Note: the PDK is modified. The flow below ran on IHP SG13G2 with a modified .lib file, in which the cells' delays, pin capacitances and power were randomly rescaled. The results are therefore not those of the original IHP SG13G2. The other PDK files (.lef, .gds, wire RC) are unchanged.

--- src/rtl/image_mem_arbiter.sv ---
// image_mem_arbiter: shares the dual-bank image memory between CPU and video scan-out
//
// Ports:
//   clk, rst_n                           clock, asynchronous active-low reset
//   cpu_req/we/addr/wdata -> cpu_gnt     CPU access request, held until granted
//   cpu_rvalid, cpu_rdata                CPU read return (pulse; data holds)
//   vid_req/addr -> vid_gnt              video read request, held until granted
//   vid_rvalid, vid_rdata                video read return (pulse; data holds)
//   mem_en/we/re/addr/wdata, mem_rdata   memory port (one access per cycle)
module image_mem_arbiter #(
    parameter int ADDR_W     = 15,
    parameter int DATA_W     = 16,
    parameter int READ_LAT   = 1,
    parameter int STARVE_MAX = 4
) (
    input  logic              clk,
    input  logic              rst_n,
    input  logic              cpu_req,
    input  logic              cpu_we,
    input  logic [ADDR_W-1:0] cpu_addr,
    input  logic [DATA_W-1:0] cpu_wdata,
    output logic              cpu_gnt,
    output logic              cpu_rvalid,
    output logic [DATA_W-1:0] cpu_rdata,
    input  logic              vid_req,
    input  logic [ADDR_W-1:0] vid_addr,
    output logic              vid_gnt,
    output logic              vid_rvalid,
    output logic [DATA_W-1:0] vid_rdata,
    output logic              mem_en,
    output logic              mem_we,
    output logic              mem_re,
    output logic [ADDR_W-1:0] mem_addr,
    output logic [DATA_W-1:0] mem_wdata,
    input  logic [DATA_W-1:0] mem_rdata
);
    typedef enum logic {VID_PRI, CPU_PRI} state_t;
    localparam int CW = (STARVE_MAX < 1) ? 1 : $clog2(STARVE_MAX + 1);
    state_t            state;
    logic [CW-1:0]     starve_cnt, cnt_next;
    logic [READ_LAT-1:0] pipe_valid, pipe_cpu;
    logic [DATA_W-1:0] cpu_hold, vid_hold;
    // grants are forced low while reset is asserted
    always_comb begin
        cpu_gnt   = rst_n && cpu_req && (state == CPU_PRI || !vid_req);
        vid_gnt   = rst_n && vid_req && !cpu_gnt;
        mem_en    = cpu_gnt || vid_gnt;
        mem_we    = cpu_gnt && cpu_we;
        mem_re    = vid_gnt || (cpu_gnt && !cpu_we);
        mem_addr  = cpu_gnt ? cpu_addr : vid_gnt ? vid_addr : '0;
        mem_wdata = cpu_gnt ? cpu_wdata : '0;
        // counter never needs to pass STARVE_MAX: reaching it forces a CPU grant
        cnt_next  = cpu_gnt ? '0 : (cpu_req && starve_cnt != CW'(STARVE_MAX)) ? starve_cnt + 1'b1 : starve_cnt;
    end
    // tail of the return pipeline lines up with mem_rdata for that read
    assign cpu_rvalid = pipe_valid[READ_LAT-1] && pipe_cpu[READ_LAT-1];
    assign vid_rvalid = pipe_valid[READ_LAT-1] && !pipe_cpu[READ_LAT-1];
    assign cpu_rdata  = cpu_rvalid ? mem_rdata : cpu_hold;
    assign vid_rdata  = vid_rvalid ? mem_rdata : vid_hold;
    always_ff @(posedge clk or negedge rst_n) begin
        if (!rst_n) begin
            state      <= VID_PRI;
            starve_cnt <= '0;
            pipe_valid <= '0;
            pipe_cpu   <= '0;
            cpu_hold   <= '0;
            vid_hold   <= '0;
        end else begin
            starve_cnt <= cnt_next;
            // checking the threshold first keeps STARVE_MAX=0 in CPU_PRI for good
            state      <= (cnt_next == CW'(STARVE_MAX)) ? CPU_PRI : cpu_gnt ? VID_PRI : state;
            pipe_valid <= (pipe_valid << 1) | READ_LAT'(mem_re);
            pipe_cpu   <= (pipe_cpu << 1) | READ_LAT'(cpu_gnt);
            if (cpu_rvalid) cpu_hold <= mem_rdata;
            if (vid_rvalid) vid_hold <= mem_rdata;
        end
    end
endmodule

--- config.mk ---
export PLATFORM = ihp-sg13g2
export DESIGN_NAME = image_mem_arbiter
export DESIGN_NICKNAME = d
export VERILOG_FILES = /design/src/rtl/image_mem_arbiter.sv
export SDC_FILE = /design/constraint.sdc
export NUM_CORES = 1
export LEC_CHECK = 0
export BUFFER_PORTS_ARGS = -buffer_cell sg13g2_buf_2
export CAP_MARGIN = 0
export CORE_UTILIZATION = 44
export CTS_CLUSTER_SIZE = 6
export DETAILED_ROUTE_END_ITERATION = 6
export LIB_FILES = /design/modified/sg13g2_stdcell_typ_1p20V_25C.lib
export PLACE_DENSITY_LB_ADDON = 0.05
export SYNTH_ARGS = -nofsm -noshare
export SYNTH_HDL_FRONTEND = slang
export SYNTH_SLANG_ARGS = --single-unit
export TNS_END_PERCENT = 50
--- constraint.sdc ---
create_clock -name clk -period 1 [get_ports clk]
set_input_delay 0.2 -clock clk [delete_from_list [all_inputs] [get_ports clk]]
set_output_delay 0.2 -clock clk [all_outputs]
set_load 0.01 [all_outputs]
--- ihp-sg13g2_excerpts/config.mk ---
# Some lines of ihp-sg13g2/config.mk
# A value set with ?= is a default, which the design's own settings replace.
export DONT_USE_CELLS += \
sg13g2_lgcp_1 \
sg13g2_sighold \
sg13g2_slgcp_1 \
sg13g2_dfrbp_2
export CORE_MARGIN ?= 17.5
export PLACE_DENSITY ?= 0.65
export MIN_ROUTING_LAYER    ?= Metal2
export MAX_ROUTING_LAYER    ?= Metal5
--- ihp-sg13g2_excerpts/tech.lef ---
# Some lines of ihp-sg13g2/lef/sg13g2_tech.lef
LAYER Metal1
  TYPE ROUTING ;
  DIRECTION HORIZONTAL ;
  PITCH 0.42 ;
  WIDTH 0.16 ;
END Metal1
LAYER Metal2
  TYPE ROUTING ;
  DIRECTION VERTICAL ;
  PITCH 0.48 ;
  WIDTH 0.20 ;
END Metal2
LAYER Metal3
  TYPE ROUTING ;
  DIRECTION HORIZONTAL ;
  PITCH 0.42 ;
  WIDTH 0.20 ;
END Metal3
LAYER Metal4
  TYPE ROUTING ;
  DIRECTION VERTICAL ;
  PITCH 0.48 ;
  WIDTH 0.20 ;
END Metal4
LAYER Metal5
  TYPE ROUTING ;
  DIRECTION HORIZONTAL ;
  PITCH 0.42 ;
  WIDTH 0.20 ;
END Metal5
# Some lines of ihp-sg13g2/lef/sg13g2_stdcell.lef
SITE CoreSite
  CLASS CORE ;
  SIZE 0.48 BY 3.78 ;
END CoreSite
--- ihp-sg13g2_excerpts/setRC.tcl ---
# Some lines of ihp-sg13g2/setRC.tcl
# kohm/um and pF/um, for estimates until the routed wires are extracted.
set_layer_rc -layer Metal2 -resistance 2.53519E-03 -capacitance 1.69121E-04
set_layer_rc -layer Metal3 -resistance 1.54329E-03 -capacitance 1.82832E-04
set_layer_rc -layer Metal4 -resistance 6.31424E-04 -capacitance 1.66454E-04
set_layer_rc -layer Metal5 -resistance 6.84051E-04 -capacitance 8.57431E-05
set_wire_rc -signal -resistance 2.07259E-03 -capacitance 1.73072E-04
set_wire_rc -clock -resistance 2.48603E-03 -capacitance 1.44812E-04
--- ihp-sg13g2_excerpts/modified/cells.lib ---
/* Modified .lib (not the original IHP SG13G2 values) */
/* An excerpt, not the whole library; the values are the modified ones that the flow read. It holds,
   for a selection of cell families, the type with the most total area after synthesis (run 1). It
   also covers part of the worst setup path after synthesis (run 1). Some of that path's arcs have
   their delay table, with only the index points near the path's slews and loads. Where several
   tables fit an arc's edges, the slowest sets its delay; tables that set no delay on this path are
   left out. Further tables are examples, with their first few index points only. Everything else is
   left out. */
/* /design/modified/sg13g2_stdcell_typ_1p20V_25C.lib (modified) */
library (sg13g2_stdcell_typ_1p20V_25C) {
  delay_model : table_lookup;
  capacitive_load_unit (1,pf);
  leakage_power_unit : "1pW";
  time_unit : "1ns";
  voltage_unit : "1V";
  input_threshold_pct_fall : 50;
  input_threshold_pct_rise : 50;
  nom_voltage : 1.2;
  output_threshold_pct_fall : 50;
  output_threshold_pct_rise : 50;
  slew_lower_threshold_pct_fall : 20;
  slew_lower_threshold_pct_rise : 20;
  slew_upper_threshold_pct_fall : 80;
  slew_upper_threshold_pct_rise : 80;
  power_lut_template (POWER_7x7ds1) {
    variable_1 : input_transition_time;
    variable_2 : total_output_net_capacitance;
  }
  lu_table_template (TIMING_DELAY_7x7ds1) {
    variable_1 : input_net_transition;
    variable_2 : total_output_net_capacitance;
  }
  power_lut_template (passive_POWER_7x1ds1) {
    variable_1 : input_transition_time;
  }
  cell (sg13g2_a21oi_1) {
    area : 9.072;
    cell_leakage_power : 198.045;
    pin (Y) {
      direction : "output";
      function : "!((A1*A2)+B1)";
      timing () {
        related_pin : "A1";
        timing_sense : negative_unate;
        timing_type : combinational;
        cell_rise (TIMING_DELAY_7x7ds1) {
          index_1 ("0.0186, 0.0966, 0.174");
          index_2 ("0.001, 0.0234");
          values ( \
            "0.0417501, 0.159046", \
            "0.0646565, 0.187934", \
            "0.0771956, 0.212222" \
          );
        }
      }
    }
    pin (A1) {
      direction : "input";
      capacitance : 0.00277281;
    }
    pin (A2) {
      direction : "input";
      capacitance : 0.00280553;
    }
    pin (B1) {
      direction : "input";
      capacitance : 0.00264803;
    }
  }
  cell (sg13g2_and2_1) {
    area : 9.072;
    cell_leakage_power : 322.007;
    pin (X) {
      direction : "output";
      function : "(A*B)";
      timing () {
        related_pin : "A";
        timing_sense : positive_unate;
        timing_type : combinational;
        cell_rise (TIMING_DELAY_7x7ds1) {
          index_1 ("0.0186, 0.0966, 0.174");
          index_2 ("0.001, 0.0234, 0.039");
          values ( \
            "0.0662975, 0.135082, 0.178785", \
            "0.0984872, 0.168245, 0.211872", \
            "0.119611, 0.190195, 0.234048" \
          );
        }
      }
    }
    pin (A) {
      direction : "input";
      capacitance : 0.00236458;
    }
    pin (B) {
      direction : "input";
      capacitance : 0.00235859;
    }
  }
  cell (sg13g2_buf_16) {
    area : 45.36;
    cell_leakage_power : 3103.27;
    pin (X) {
      direction : "output";
      function : "A";
      internal_power () {
        related_pin : "A";
        rise_power (POWER_7x7ds1) {
          index_1 ("0.0186, 0.0966, 0.174");
          index_2 ("0.001, 0.3744, 0.624");
          values ( \
            "0.0659228, 0.0733611, 0.0738569", \
            "0.0648861, 0.070049, 0.0717624", \
            "0.0659421, 0.0689175, 0.0694304" \
          );
        }
      }
    }
    pin (A) {
      direction : "input";
      capacitance : 0.0197779;
    }
  }
  cell (sg13g2_buf_8) {
    area : 23.5872;
    pin (X) {
      direction : "output";
      function : "A";
      timing () {
        related_pin : "A";
        timing_sense : positive_unate;
        timing_type : combinational;
        cell_rise (TIMING_DELAY_7x7ds1) {
          index_1 ("0.0186, 0.0966, 0.174");
          index_2 ("0.001, 0.1872, 0.312");
          values ( \
            "0.0631336, 0.145443, 0.195013", \
            "0.105857, 0.189495, 0.238897", \
            "0.133652, 0.219509, 0.268804" \
          );
        }
      }
    }
    pin (A) {
      direction : "input";
      capacitance : 0.0099363;
    }
  }
  cell (sg13g2_dfrbpq_1) {
    area : 48.9888;
    cell_leakage_power : 908.718;
    pin (Q) {
      direction : "output";
      function : "IQ";
      timing () {
        related_pin : "CLK";
        timing_sense : non_unate;
        timing_type : rising_edge;
        cell_rise (TIMING_DELAY_7x7ds1) {
          index_1 ("0.0186, 0.0966, 0.174");
          index_2 ("0.001, 0.0234, 0.039");
          values ( \
            "0.184448, 0.261436, 0.312549", \
            "0.228782, 0.306448, 0.357698", \
            "0.259071, 0.336595, 0.387832" \
          );
        }
      }
    }
    pin (CLK) {
      direction : "input";
      capacitance : 0.0025758;
      internal_power () {
        rise_power (passive_POWER_7x1ds1) {
          index_1 ("0.0186, 0.0966");
          values ( \
            "0.00751182, 0.00724914" \
          );
        }
      }
    }
    pin (D) {
      direction : "input";
      capacitance : 0.00132025;
    }
    pin (RESET_B) {
      direction : "input";
      capacitance : 0.00473059;
    }
    ff (IQ,IQN) {
      clear : "RESET_B'";
      clocked_on : "CLK";
      next_state : "D";
    }
  }
  cell (sg13g2_inv_1) {
    area : 5.4432;
    cell_leakage_power : 74.3438;
    pin (Y) {
      direction : "output";
      function : "!(A)";
      timing () {
        related_pin : "A";
        timing_sense : negative_unate;
        timing_type : combinational;
        cell_rise (TIMING_DELAY_7x7ds1) {
          index_1 ("0.0186, 0.0966");
          index_2 ("0.001, 0.0234");
          values ( \
            "0.0152179, 0.0628237", \
            "0.0294767, 0.0942605" \
          );
        }
      }
    }
    pin (A) {
      direction : "input";
      capacitance : 0.00378503;
    }
  }
  cell (sg13g2_mux2_1) {
    area : 18.144;
    cell_leakage_power : 512.385;
    pin (X) {
      direction : "output";
      function : "(!S*A0)+(S*A1)";
      timing () {
        related_pin : "S";
        timing_sense : negative_unate;
        timing_type : combinational;
        when : "(A0 * !A1)";
        cell_fall (TIMING_DELAY_7x7ds1) {
          index_1 ("0.0186, 0.0966");
          index_2 ("0.001, 0.0234");
          values ( \
            "0.166328, 0.245621", \
            "0.20639, 0.285596" \
          );
        }
      }
      internal_power () {
        related_pin : "S";
        rise_power (POWER_7x7ds1) {
          index_1 ("0.0186, 0.0966, 0.174");
          index_2 ("0.001, 0.0234, 0.039");
          values ( \
            "0.00780602, 0.00813334, 0.00815699", \
            "0.00772747, 0.00803819, 0.00808841", \
            "0.00770064, 0.00795047, 0.00800344" \
          );
        }
      }
    }
    pin (A0) {
      direction : "input";
      capacitance : 0.00344788;
    }
    pin (A1) {
      direction : "input";
      capacitance : 0.00357692;
    }
    pin (S) {
      direction : "input";
      capacitance : 0.00626238;
    }
  }
  cell (sg13g2_nand3_1) {
    area : 9.072;
    cell_leakage_power : 122.059;
    pin (Y) {
      direction : "output";
      function : "!(A*B*C)";
      timing () {
        related_pin : "A";
        timing_sense : negative_unate;
        timing_type : combinational;
        cell_rise (TIMING_DELAY_7x7ds1) {
          index_1 ("0.0186, 0.0966");
          index_2 ("0.001, 0.0234, 0.039");
          values ( \
            "0.0225444, 0.0786607, 0.116711", \
            "0.0433789, 0.116484, 0.155757" \
          );
        }
      }
    }
    pin (A) {
      direction : "input";
      capacitance : 0.00322534;
    }
    pin (B) {
      direction : "input";
      capacitance : 0.00337063;
    }
    pin (C) {
      direction : "input";
      capacitance : 0.00333667;
    }
  }
  cell (sg13g2_nor2b_2) {
    area : 12.7008;
    cell_leakage_power : 311.024;
    pin (Y) {
      direction : "output";
      function : "!(A+!B_N)";
      timing () {
        related_pin : "B_N";
        timing_sense : positive_unate;
        timing_type : combinational;
        cell_rise (TIMING_DELAY_7x7ds1) {
          index_1 ("0.0186, 0.0966, 0.174");
          index_2 ("0.001, 0.0468");
          values ( \
            "0.080914, 0.220401", \
            "0.120082, 0.259691", \
            "0.146085, 0.286511" \
          );
        }
      }
    }
    pin (A) {
      direction : "input";
      capacitance : 0.00697613;
    }
    pin (B_N) {
      direction : "input";
      capacitance : 0.00329698;
    }
  }
  cell (sg13g2_o21ai_1) {
    area : 9.072;
    cell_leakage_power : 192.493;
    pin (Y) {
      direction : "output";
      function : "!((A1+A2)*B1)";
      timing () {
        related_pin : "A1";
        timing_sense : negative_unate;
        timing_type : combinational;
        cell_rise (TIMING_DELAY_7x7ds1) {
          index_1 ("0.0186, 0.0966, 0.174");
          index_2 ("0.001, 0.0234, 0.039");
          values ( \
            "0.0634994, 0.212446, 0.314435", \
            "0.0905809, 0.24323, 0.345488", \
            "0.10819, 0.269577, 0.372209" \
          );
        }
      }
    }
    pin (A1) {
      direction : "input";
      capacitance : 0.00458531;
    }
    pin (A2) {
      direction : "input";
      capacitance : 0.00454322;
    }
    pin (B1) {
      direction : "input";
      capacitance : 0.0043651;
    }
  }
  cell (sg13g2_or2_1) {
    area : 9.072;
    cell_leakage_power : 128.682;
    pin (X) {
      direction : "output";
      function : "(A+B)";
      timing () {
        related_pin : "A";
        timing_sense : positive_unate;
        timing_type : combinational;
        cell_rise (TIMING_DELAY_7x7ds1) {
          index_1 ("0.0186, 0.0966, 0.174");
          index_2 ("0.001, 0.0234, 0.039");
          values ( \
            "0.0467844, 0.101543, 0.137592", \
            "0.0776302, 0.132823, 0.168917", \
            "0.0975225, 0.153437, 0.189496" \
          );
        }
      }
    }
    pin (A) {
      direction : "input";
      capacitance : 0.00229594;
    }
    pin (B) {
      direction : "input";
      capacitance : 0.00213632;
    }
  }
  cell (sg13g2_xor2_1) {
    area : 14.5152;
    cell_leakage_power : 367.786;
    pin (X) {
      direction : "output";
      function : "(A^B)";
      timing () {
        related_pin : "A";
        timing_sense : non_unate;
        timing_type : combinational;
        cell_rise (TIMING_DELAY_7x7ds1) {
          index_1 ("0.0186, 0.0966");
          index_2 ("0.001, 0.0234, 0.039");
          values ( \
            "0.0405211, 0.13156, 0.193913", \
            "0.0602643, 0.154399, 0.216955" \
          );
        }
      }
    }
    pin (A) {
      direction : "input";
      capacitance : 0.00689432;
    }
    pin (B) {
      direction : "input";
      capacitance : 0.00616273;
    }
  }
}
# results with the modified .lib
# Yosys cells after proc, flatten, opt, wreduce, memory -nomap -nowiden
# Index checks and enable logic that the tools add are counted.
# word_totals
ff_bits	38
output_inout_bits	70
# op_classes
add_sub_neg	1
eq_ne	2
muxes	9
n_reduce_logical	17
# ops
operator	n
16-bit 2-to-1 mux	3
15-bit 2-to-1 mux	2
1-bit logical AND	9
3-bit 2-to-1 mux	2
1-bit zero test	4
3-bit by 1-bit adder with 3-bit output (second input constant)	1
3-bit == test (second input constant)	1
1-bit logical OR	3
3-bit inequality test (second input constant)	1
1-bit 2-to-1 mux	2
2-bit nonzero test	1

# Logic depth before layout (Yosys ltp)
# Gate-level depths: netlist (run 1).
# logic_depth
word_depth	7
depth_mapped	6
mapped_depth_nobuf	4

# Worst setup path after synthesis (run 1)
# No wires, ideal clock.
# synth_timing
path_kind	register to output
start	reg pipe_valid
end	out vid_rdata[10]
arrival_ns	0.760
required_ns	0.800
slack_ns	0.040
stages_incl_launch_ff	5
path_buffers	2
path_cell_list	dfrbpq_1 -> nor2b_2 -> buf_8 -> buf_16 -> mux2_1
# synth_via
elab_chain_len	2
# synth_rtl
element	line	text
start: declaration	41	logic [READ_LAT-1:0] pipe_valid, pipe_cpu;
start signal: assignment	72	pipe_valid <= (pipe_valid << 1) | READ_LAT'(mem_re);
1-bit logical AND	57	assign vid_rvalid = pipe_valid[READ_LAT-1] && !pipe_cpu[READ_LAT-1];
net vid_rvalid	28	output logic vid_rvalid,
16-bit 2-to-1 mux	--	
end: declaration	29	output logic [DATA_W-1:0] vid_rdata,
# The timed path passes the listed nets, and every way through them passes these cells.

# Worst setup path in the final report (run 1)
# layout_timing
start	reg pipe_valid
end	out vid_rdata[13]
# layout_via
elab_chain_len	2
# layout_rtl
element	line
1-bit logical AND	57
16-bit 2-to-1 mux	--
# Every way passes these cells.

# Cells and area after synthesis (run 1), for the excerpt's cell types
# synth_cells_by_type
cell	n	area_um2
dfrbpq_1	38	1861.6
mux2_1	32	580.6
buf_16	4	181.4
and2_1	19	172.4
nand3_1	17	154.2
o21ai_1	17	154.2
buf_8	5	117.9
inv_1	18	98.0
a21oi_1	3	27.2
xor2_1	1	14.5
nor2b_2	1	12.7
or2_1	1	9.1
types not in the excerpt (7)	14	127.0
total	170	3510.9

# Slew, load and delay along the worst setup path after synthesis (run 1)
# No wires, ideal clock.
# synth_launch
path_kind	register to output
launch_clock_arrival_ns	0.0000
# synth_arcs
cell	pins	edges	input_slew_ns	load_pF	arc_delay_ns	t_out_ns
dfrbpq_1	CLK to Q	rise to rise	0.0000	0.0097	0.2038	0.2038
nor2b_2	B_N to Y	rise to rise	0.0597	0.0101	0.1293	0.3331
buf_8	A to X	rise to rise	0.0676	0.0644	0.1183	0.4514
buf_16	A to X	rise to rise	0.0528	0.0669	0.0968	0.5481
mux2_1	S to X	rise to fall	0.0360	0.0113	0.2118	0.7600
# synth_path_end
arrival_ns	0.7600
required_ns	0.8000
slack_ns	0.0400

# results with the modified .lib
==> out/summary.md, run 1 <==
Outcome
- **outcome** complete, but fails checks
- **violated checks** negative setup slack

Power and ir drop
- **sw frac** 0.284
- **IR Drop Worst-Case VDD** 5.59 mV
- **Total Power Consumption** 4.31 mW
- **switching power of the nets** 1.22 mW
- **total leakage power** 412 nW
- **combinational share of power** 0.366
- **Power Density** 850 nW/um^2
- **Sequential Power Share** 0.485
- **part of the total power dissipated in the clock network** 0.149
- **internal power of the cells** 3.08 mW

Critical path
- **dominant delay contributor by cell family on the critical path** buffers and inverters
- **slowest stage cell, crit path** mux2_1
- **Worst Path Arrival** 1160 ps
- **worst setup slack for register-to-register paths** -10 ps
- **critical path startpoint category** register
- **classification of the worst setup path** reg -> out
- **data required time of the worst path** 800 ps
- **number of cells on the critical path** 4
- **Critical path buffers and inverters** 2
- **CP Capture Type** primary output
- **worst r2r path cells** 6
- **startpoint of the most critical register-to-register path** pipe_valid
- **CP Cell Sequence** nor2b_2 > buf_4 > mux2_1 > buf_2
- **delay of the slowest cell on the worst path** 230 ps
- **Critical Path Sink** vid_rdata[13]
- **worst-path fanout max** 7
- **Setup crit start** pipe_valid
- **destination of the worst register-to-register timing path** cpu_hold[12]

Drt
- **routed via count** 1,689
- **remaining number of nets flagged by the antenna check after routing** 0
- **average via count per standard cell** 4.73
- **number of remaining DRC errors** 0
- **detailed-route wire length** 8670 um
- **count of routing violations after the opening detailed-route iteration** 64
- **DR WL/cell** 24.3 um
- **iteration count of the initial detailed-routing pass** 4

Clock tree
- **number of clock sinks seen by CTS** 38
- **TritonCTS clock tree** built
- **worst-case clock buffer depth** 2
- **cts hold-fix bufs** 0
- **clock latency on the worst-skew pair** 260 ps
- **cell at the root of the clock tree** buf_4
- **number of buffers inserted during clock tree synthesis** 9
- **number of H-tree levels** 3
- **clock-pin slew reported for the worst setup and hold paths after clock tree synthesis** 40 ps

Floorplanning
- **Die Footprint** 15,500 um^2
- **count of boundary I/O pins** 137
- **core outline area** 7720 um^2
- **height of the die** 124 um
- **overall die width** 124 um
- **initial core utilization** 0.455
- **number of tap cells inserted** 0
- **Cell Rows** 23

STA
- **final number of setup-violating endpoints** 71
- **slew at the pin closest to its max-slew limit** 213 ps
- **minimum setup slack in the final design** -358 ps
- **max-fanout violation count** 0
- **clock period minus worst slack** 1360 ps
- **final worst clock skew** 2.33 ps
- **Max Freq** 0.737 GHz
- **hold violation total from the final report** 0
- **hold slack final** 196 ps
- **Max Slew Vio Count** 0
- **unrepaired setup endpoints after global routing** true
- **worst max-slew margin expressed relative to the limit** 0.915
- **Final Cycle Share** 1.36

Layout
- **commonest non-fill, non-tap cells in the layout** buf_2 (142), dfrbpq_1 (38), buf_1 (36)
- **area added between synthesis and finish** 44.3%
- **diodes inserted** 0
- **nets@finish** 424
- **post-route design area** 5070 um^2
- **most common cell after layout, fill and taps aside** buf_2
- **fill cell instance count of the final layout** 386
- **fraction of layout instances using a drive strength above 1** 0.468

Global route
- **antenna violations before repair** 0
- **largest net degree at the start of global routing** 9
- **remaining global-route overflow** 0
- **vias in the first global route** 1,909
- **global-route wire length before repair** 12,800 um
- **gr usage total** 0.0774

Yosys
- **number of synthesized register bits** 38
- **number of library cell types mapped by synthesis** 19
- **sequential element share of the synthesized area** 0.530
- **warnings from Yosys** 1
- **Synth Cell Area** 3510 um^2
- **Post-Syn Instances** 170
- **Post-Synthesis Net Count** 237
- **Avg Cell Area, Syn** 20.7 um^2

Placed design
- **area of placed instances** 4820 um^2
- **count of buffers inserted at the top-level ports** 136
- **estimated wirelength of the detail-placed design** 7300 um
- **placer's final routability congestion estimate** 0.619

Flow run
- **number of max-cap violations** 0

Min path
- **Hold WC Path Type** in -> reg
- **count of cells along the worst hold path** 2

sequential cells by signal, summed over array words and instances, names as in the netlist:
register,count
pipe_cpu,1
vid_hold,16
state,1
pipe_valid,1
cpu_hold,16
starve_cnt,3
cells by family (layout without fill, tap and decap cells):
kind of cell,after synthesis,count (layout),synth area share
AOI/OAI and AO/OA,20,20,0.0517
xor gates and xnor gates,1,1,0.00413
buffers and inverters,30,217,0.124
DFF,38,38,0.530
muxes,32,32,0.165
and+or+nand+nor,49,49,0.125
routing by layer:
layer | up-vias | global-route usage | wire (um)
Metal1 | 965 | - | -
Metal2 | 722 | 0.174 | 4130
Metal3 | 2 | 0.140 | 4540
Metal4 | 0 | 0 | 4
Metal5 | - | 0 | 0
final cells by class:
cell class / count / area, um^2 / share of cell area
Clock buffer: 11 / 145 / 0.0286
Inverter: 19 / 116 / 0.0229
Multi-Input combinational cell: 102 / 1220 / 0.241
Sequential cell: 38 / 1860 / 0.367
Timing Repair Buffer: 187 / 1720 / 0.340
worst min path at each step:
| stage | from | endpoint | slack, ps |
|---|---|---|---|
| after global routing | mem_rdata[1] | cpu_hold[1] | 170 |
| after CTS | mem_rdata[1] | cpu_hold[1] | 190 |
| after floorplan | starve_cnt[2] | starve_cnt[2] | 300 |
| final | mem_rdata[11] | vid_hold[11] | 200 |
| after detailed placement | starve_cnt[2] | starve_cnt[2] | 330 |
| after global placement | starve_cnt[2] | starve_cnt[2] | 330 |
worst register-to-register path: cells and delay by family (launching register included):
kind | cells | stage delay (ps)
buffers and inverters | 4 | 390
muxes | 1 | 190
DFF | 1 | 220
and+or+nand+nor | 1 | 80
what timing repair did:
item | in CTS | in global routing
pin swaps | 1 | 0
endpoints found under the setup margin | 70 | 75
setup buffers | 8 | 2
gates resized for setup | 3 | 4
per-stage QoR:
step / cells / setup TNS, ps / util / worst slack, ps
3_5_place_dp: 336 / -2930 / 0.625 / -100
6_report: 357 / -20450 / 0.656 / -358
3_3_place_gp: 336 / -2230 / 0.625 / -54.7
5_1_grt: 357 / -27490 / 0.656 / -447
4_1_cts: 355 / -21000 / 0.653 / -352
2_1_floorplan: 170 / 0 / - / 40.0
Yosys cell counts, drive strengths merged:
cell type	n	area share
dfrbpq	38	0.53
nand3	17	0.044
buf	11	0.090
a21oi	3	0.0078
mux2	32	0.17
nand2b	3	0.0078
inv	19	0.033
nand2	6	0.013
or2	1	0.0026
and2	19	0.049
nor2	1	0.0021
o21ai	17	0.044
xor2	1	0.0041
nor2b	2	0.0062
power by group through the flow:
stage	clock network, mW	logic (mW)	registers, mW
2_1_floorplan	0	0.821	2.07
3_3_place_gp	0	1.51	2.11
3_5_place_dp	0	1.52	2.12
4_1_cts	0.655	1.58	2.10
5_1_grt	0.719	1.73	2.13
6_report	0.640	1.58	2.09
(Power assumes the default switching activity.)
==> inputs of run 2 (changes only) <==
==> constraint.sdc (replaced) <==
create_clock -name clk -period 1.55 [get_ports clk]
set_input_delay 0.31 -clock clk [delete_from_list [all_inputs] [get_ports clk]]
set_output_delay 0.31 -clock clk [all_outputs]
set_load 0.01 [all_outputs]
# results with the modified .lib
==> run 2 against run 1 <==
The flow now finishes without violations. Clock power decreased by 37%. Utilization fell by 3.2 points. Combinational power down 41%. Global-route usage down 0.22 points. Critical endpoint is now mem_wdata[5].
==> out/summary.md, run 2 (same netlist as run 1, synthesis figures left out) <==
Critical path
- **CP Capture Type** primary output
- **critical path startpoint category** register
- **startpoint of the most critical register-to-register path** pipe_valid
- **Setup crit start** state
- **Worst Path Arrival** 1160 ps
- **data required time of the worst path** 1240 ps
- **worst-path fanout max** 8
- **classification of the worst setup path** reg -> out

Floorplanning
- **height of the die** 124 um
- **initial core utilization** 0.455
- **Die Footprint** 15,500 um^2
- **count of boundary I/O pins** 137
- **number of tap cells inserted** 0
- **Cell Rows** 23
- **core outline area** 7720 um^2
- **overall die width** 124 um

STA
- **max-fanout violation count** 0
- **Final Cycle Share** 0.945
- **hold violation total from the final report** 0
- **final number of setup-violating endpoints** 0
- **worst max-slew margin expressed relative to the limit** 0.909
- **slew at the pin closest to its max-slew limit** 229 ps
- **setup total negative slack** 0 ps
- **Max Freq** 0.683 GHz
- **hold slack final** 263 ps
- **clock period minus worst slack** 1470 ps
- **unrepaired setup endpoints after global routing** false
- **Max Slew Vio Count** 0
- **final worst clock skew** 5.14 ps

Power and ir drop
- **IR Drop Worst-Case VDD** 4.76 mV
- **total leakage power** 437 nW
- **Power Density** 557 nW/um^2

Clock tree
- **number of H-tree levels** 3
- **number of clock sinks seen by CTS** 38
- **TritonCTS clock tree** built
- **number of buffers inserted during clock tree synthesis** 9
- **clock latency on the worst-skew pair** 250 ps
- **worst-case clock buffer depth** 2
- **clock-pin slew reported for the worst setup and hold paths after clock tree synthesis** 40 ps
- **cell at the root of the clock tree** buf_4
- **cts hold-fix bufs** 0

Layout
- **post-route design area** 4820 um^2
- **fin util** 0.624
- **fraction of layout instances using a drive strength above 1** 0.486
- **Non-Filler Instances** 329
- **largest registers** cpu_hold: 16 flops, vid_hold: 16 flops, starve_cnt: 3 flops
- **commonest non-fill, non-tap cells in the layout** buf_2 (140), dfrbpq_1 (37), mux2_1 (32)
- **most common cell after layout, fill and taps aside** buf_2
- **diodes inserted** 0
- **area added between synthesis and finish** 37.2%
- **nets@finish** 396

Global route
- **remaining global-route overflow** 0
- **vias in the first global route** 1,821
- **global-route wire length before repair** 12,700 um
- **gr usage total** 0.0752
- **antenna violations before repair** 0
- **largest net degree at the start of global routing** 9

Drt
- **count of routing violations after the opening detailed-route iteration** 59
- **average via count per standard cell** 4.99
- **number of remaining DRC errors** 0
- **detailed-route wire length** 8520 um
- **DR WL/cell** 25.9 um
- **remaining number of nets flagged by the antenna check after routing** 0
- **routed via count** 1,643
- **iteration count of the initial detailed-routing pass** 4

Flow run
- **number of max-cap violations** 0

Min path
- **Hold WC Path Type** in -> reg
- **startpoint of the tightest hold check path** cpu_we

Placed design
- **placer's final routability congestion estimate** 0.621
- **area of placed instances** 4590 um^2
- **# placed instances** 315
- **estimated wirelength of the detail-placed design** 7230 um
- **count of buffers inserted at the top-level ports** 136

Outcome
- **outcome** finished, final reports clean

## run 2: path summary, 6_finish.rpt
path,endpoint,slack (ps),depth (start not counted)
max,mem_wdata[5],80,7
min,pipe_valid,260,2
max reg2reg,vid_hold[5],620,3
min reg2reg,starve_cnt[2],340,2
max in group asynchronous,cpu_hold[9],690,3
min in group asynchronous,vid_hold[15],310,1
## run 2: layer usage
| metal | vias to the layer above | wire length, um | track usage |
|---|---|---|---|
| Metal5 | - | 0 | 0 |
| Metal4 | 0 | 43 | 0 |
| Metal3 | 8 | 4400 | 0.133 |
| Metal2 | 727 | 4080 | 0.172 |
| Metal1 | 908 | - | - |
## run 2: metrics by stage
step,setup slack [ps],power (mW)
floorplan,447,1.87
global placement,148,2.28
detailed placement,83.8,2.29
CTS,1.12,2.70
global route,0.280,2.85
finish,85.0,2.68
## run 2: layout make-up
class / instances / area, um^2
Clock buffer: 11 / 145
Multi-Input combinational cell: 102 / 1220
Fill cell: 396 / 2900
Timing Repair Buffer: 159 / 1480
Sequential cell: 38 / 1860
Inverter: 19 / 116
## run 2: worst max-delay path, stage by stage (launching register included)
cell	delay (ps)
dfrbpq_2	230
nand2b_1	70
nand3_1	130
buf_8	150
inv_8	30
buf_4	110
and2_1	100
buf_2	90
## run 2: where the power goes
part	internal (mW)	total (mW)	switching [mW]
sequential	1.26	1.36	0.0945
clock	0.204	0.404	0.200
combinational	0.466	0.925	0.459
## run 2: repair_timing
action | in CTS | in global routing
endpoints found under the setup margin | 2 | 46
cloned | 0 | 0
setup buffers | 0 | 3
gates resized for setup | 1 | 14
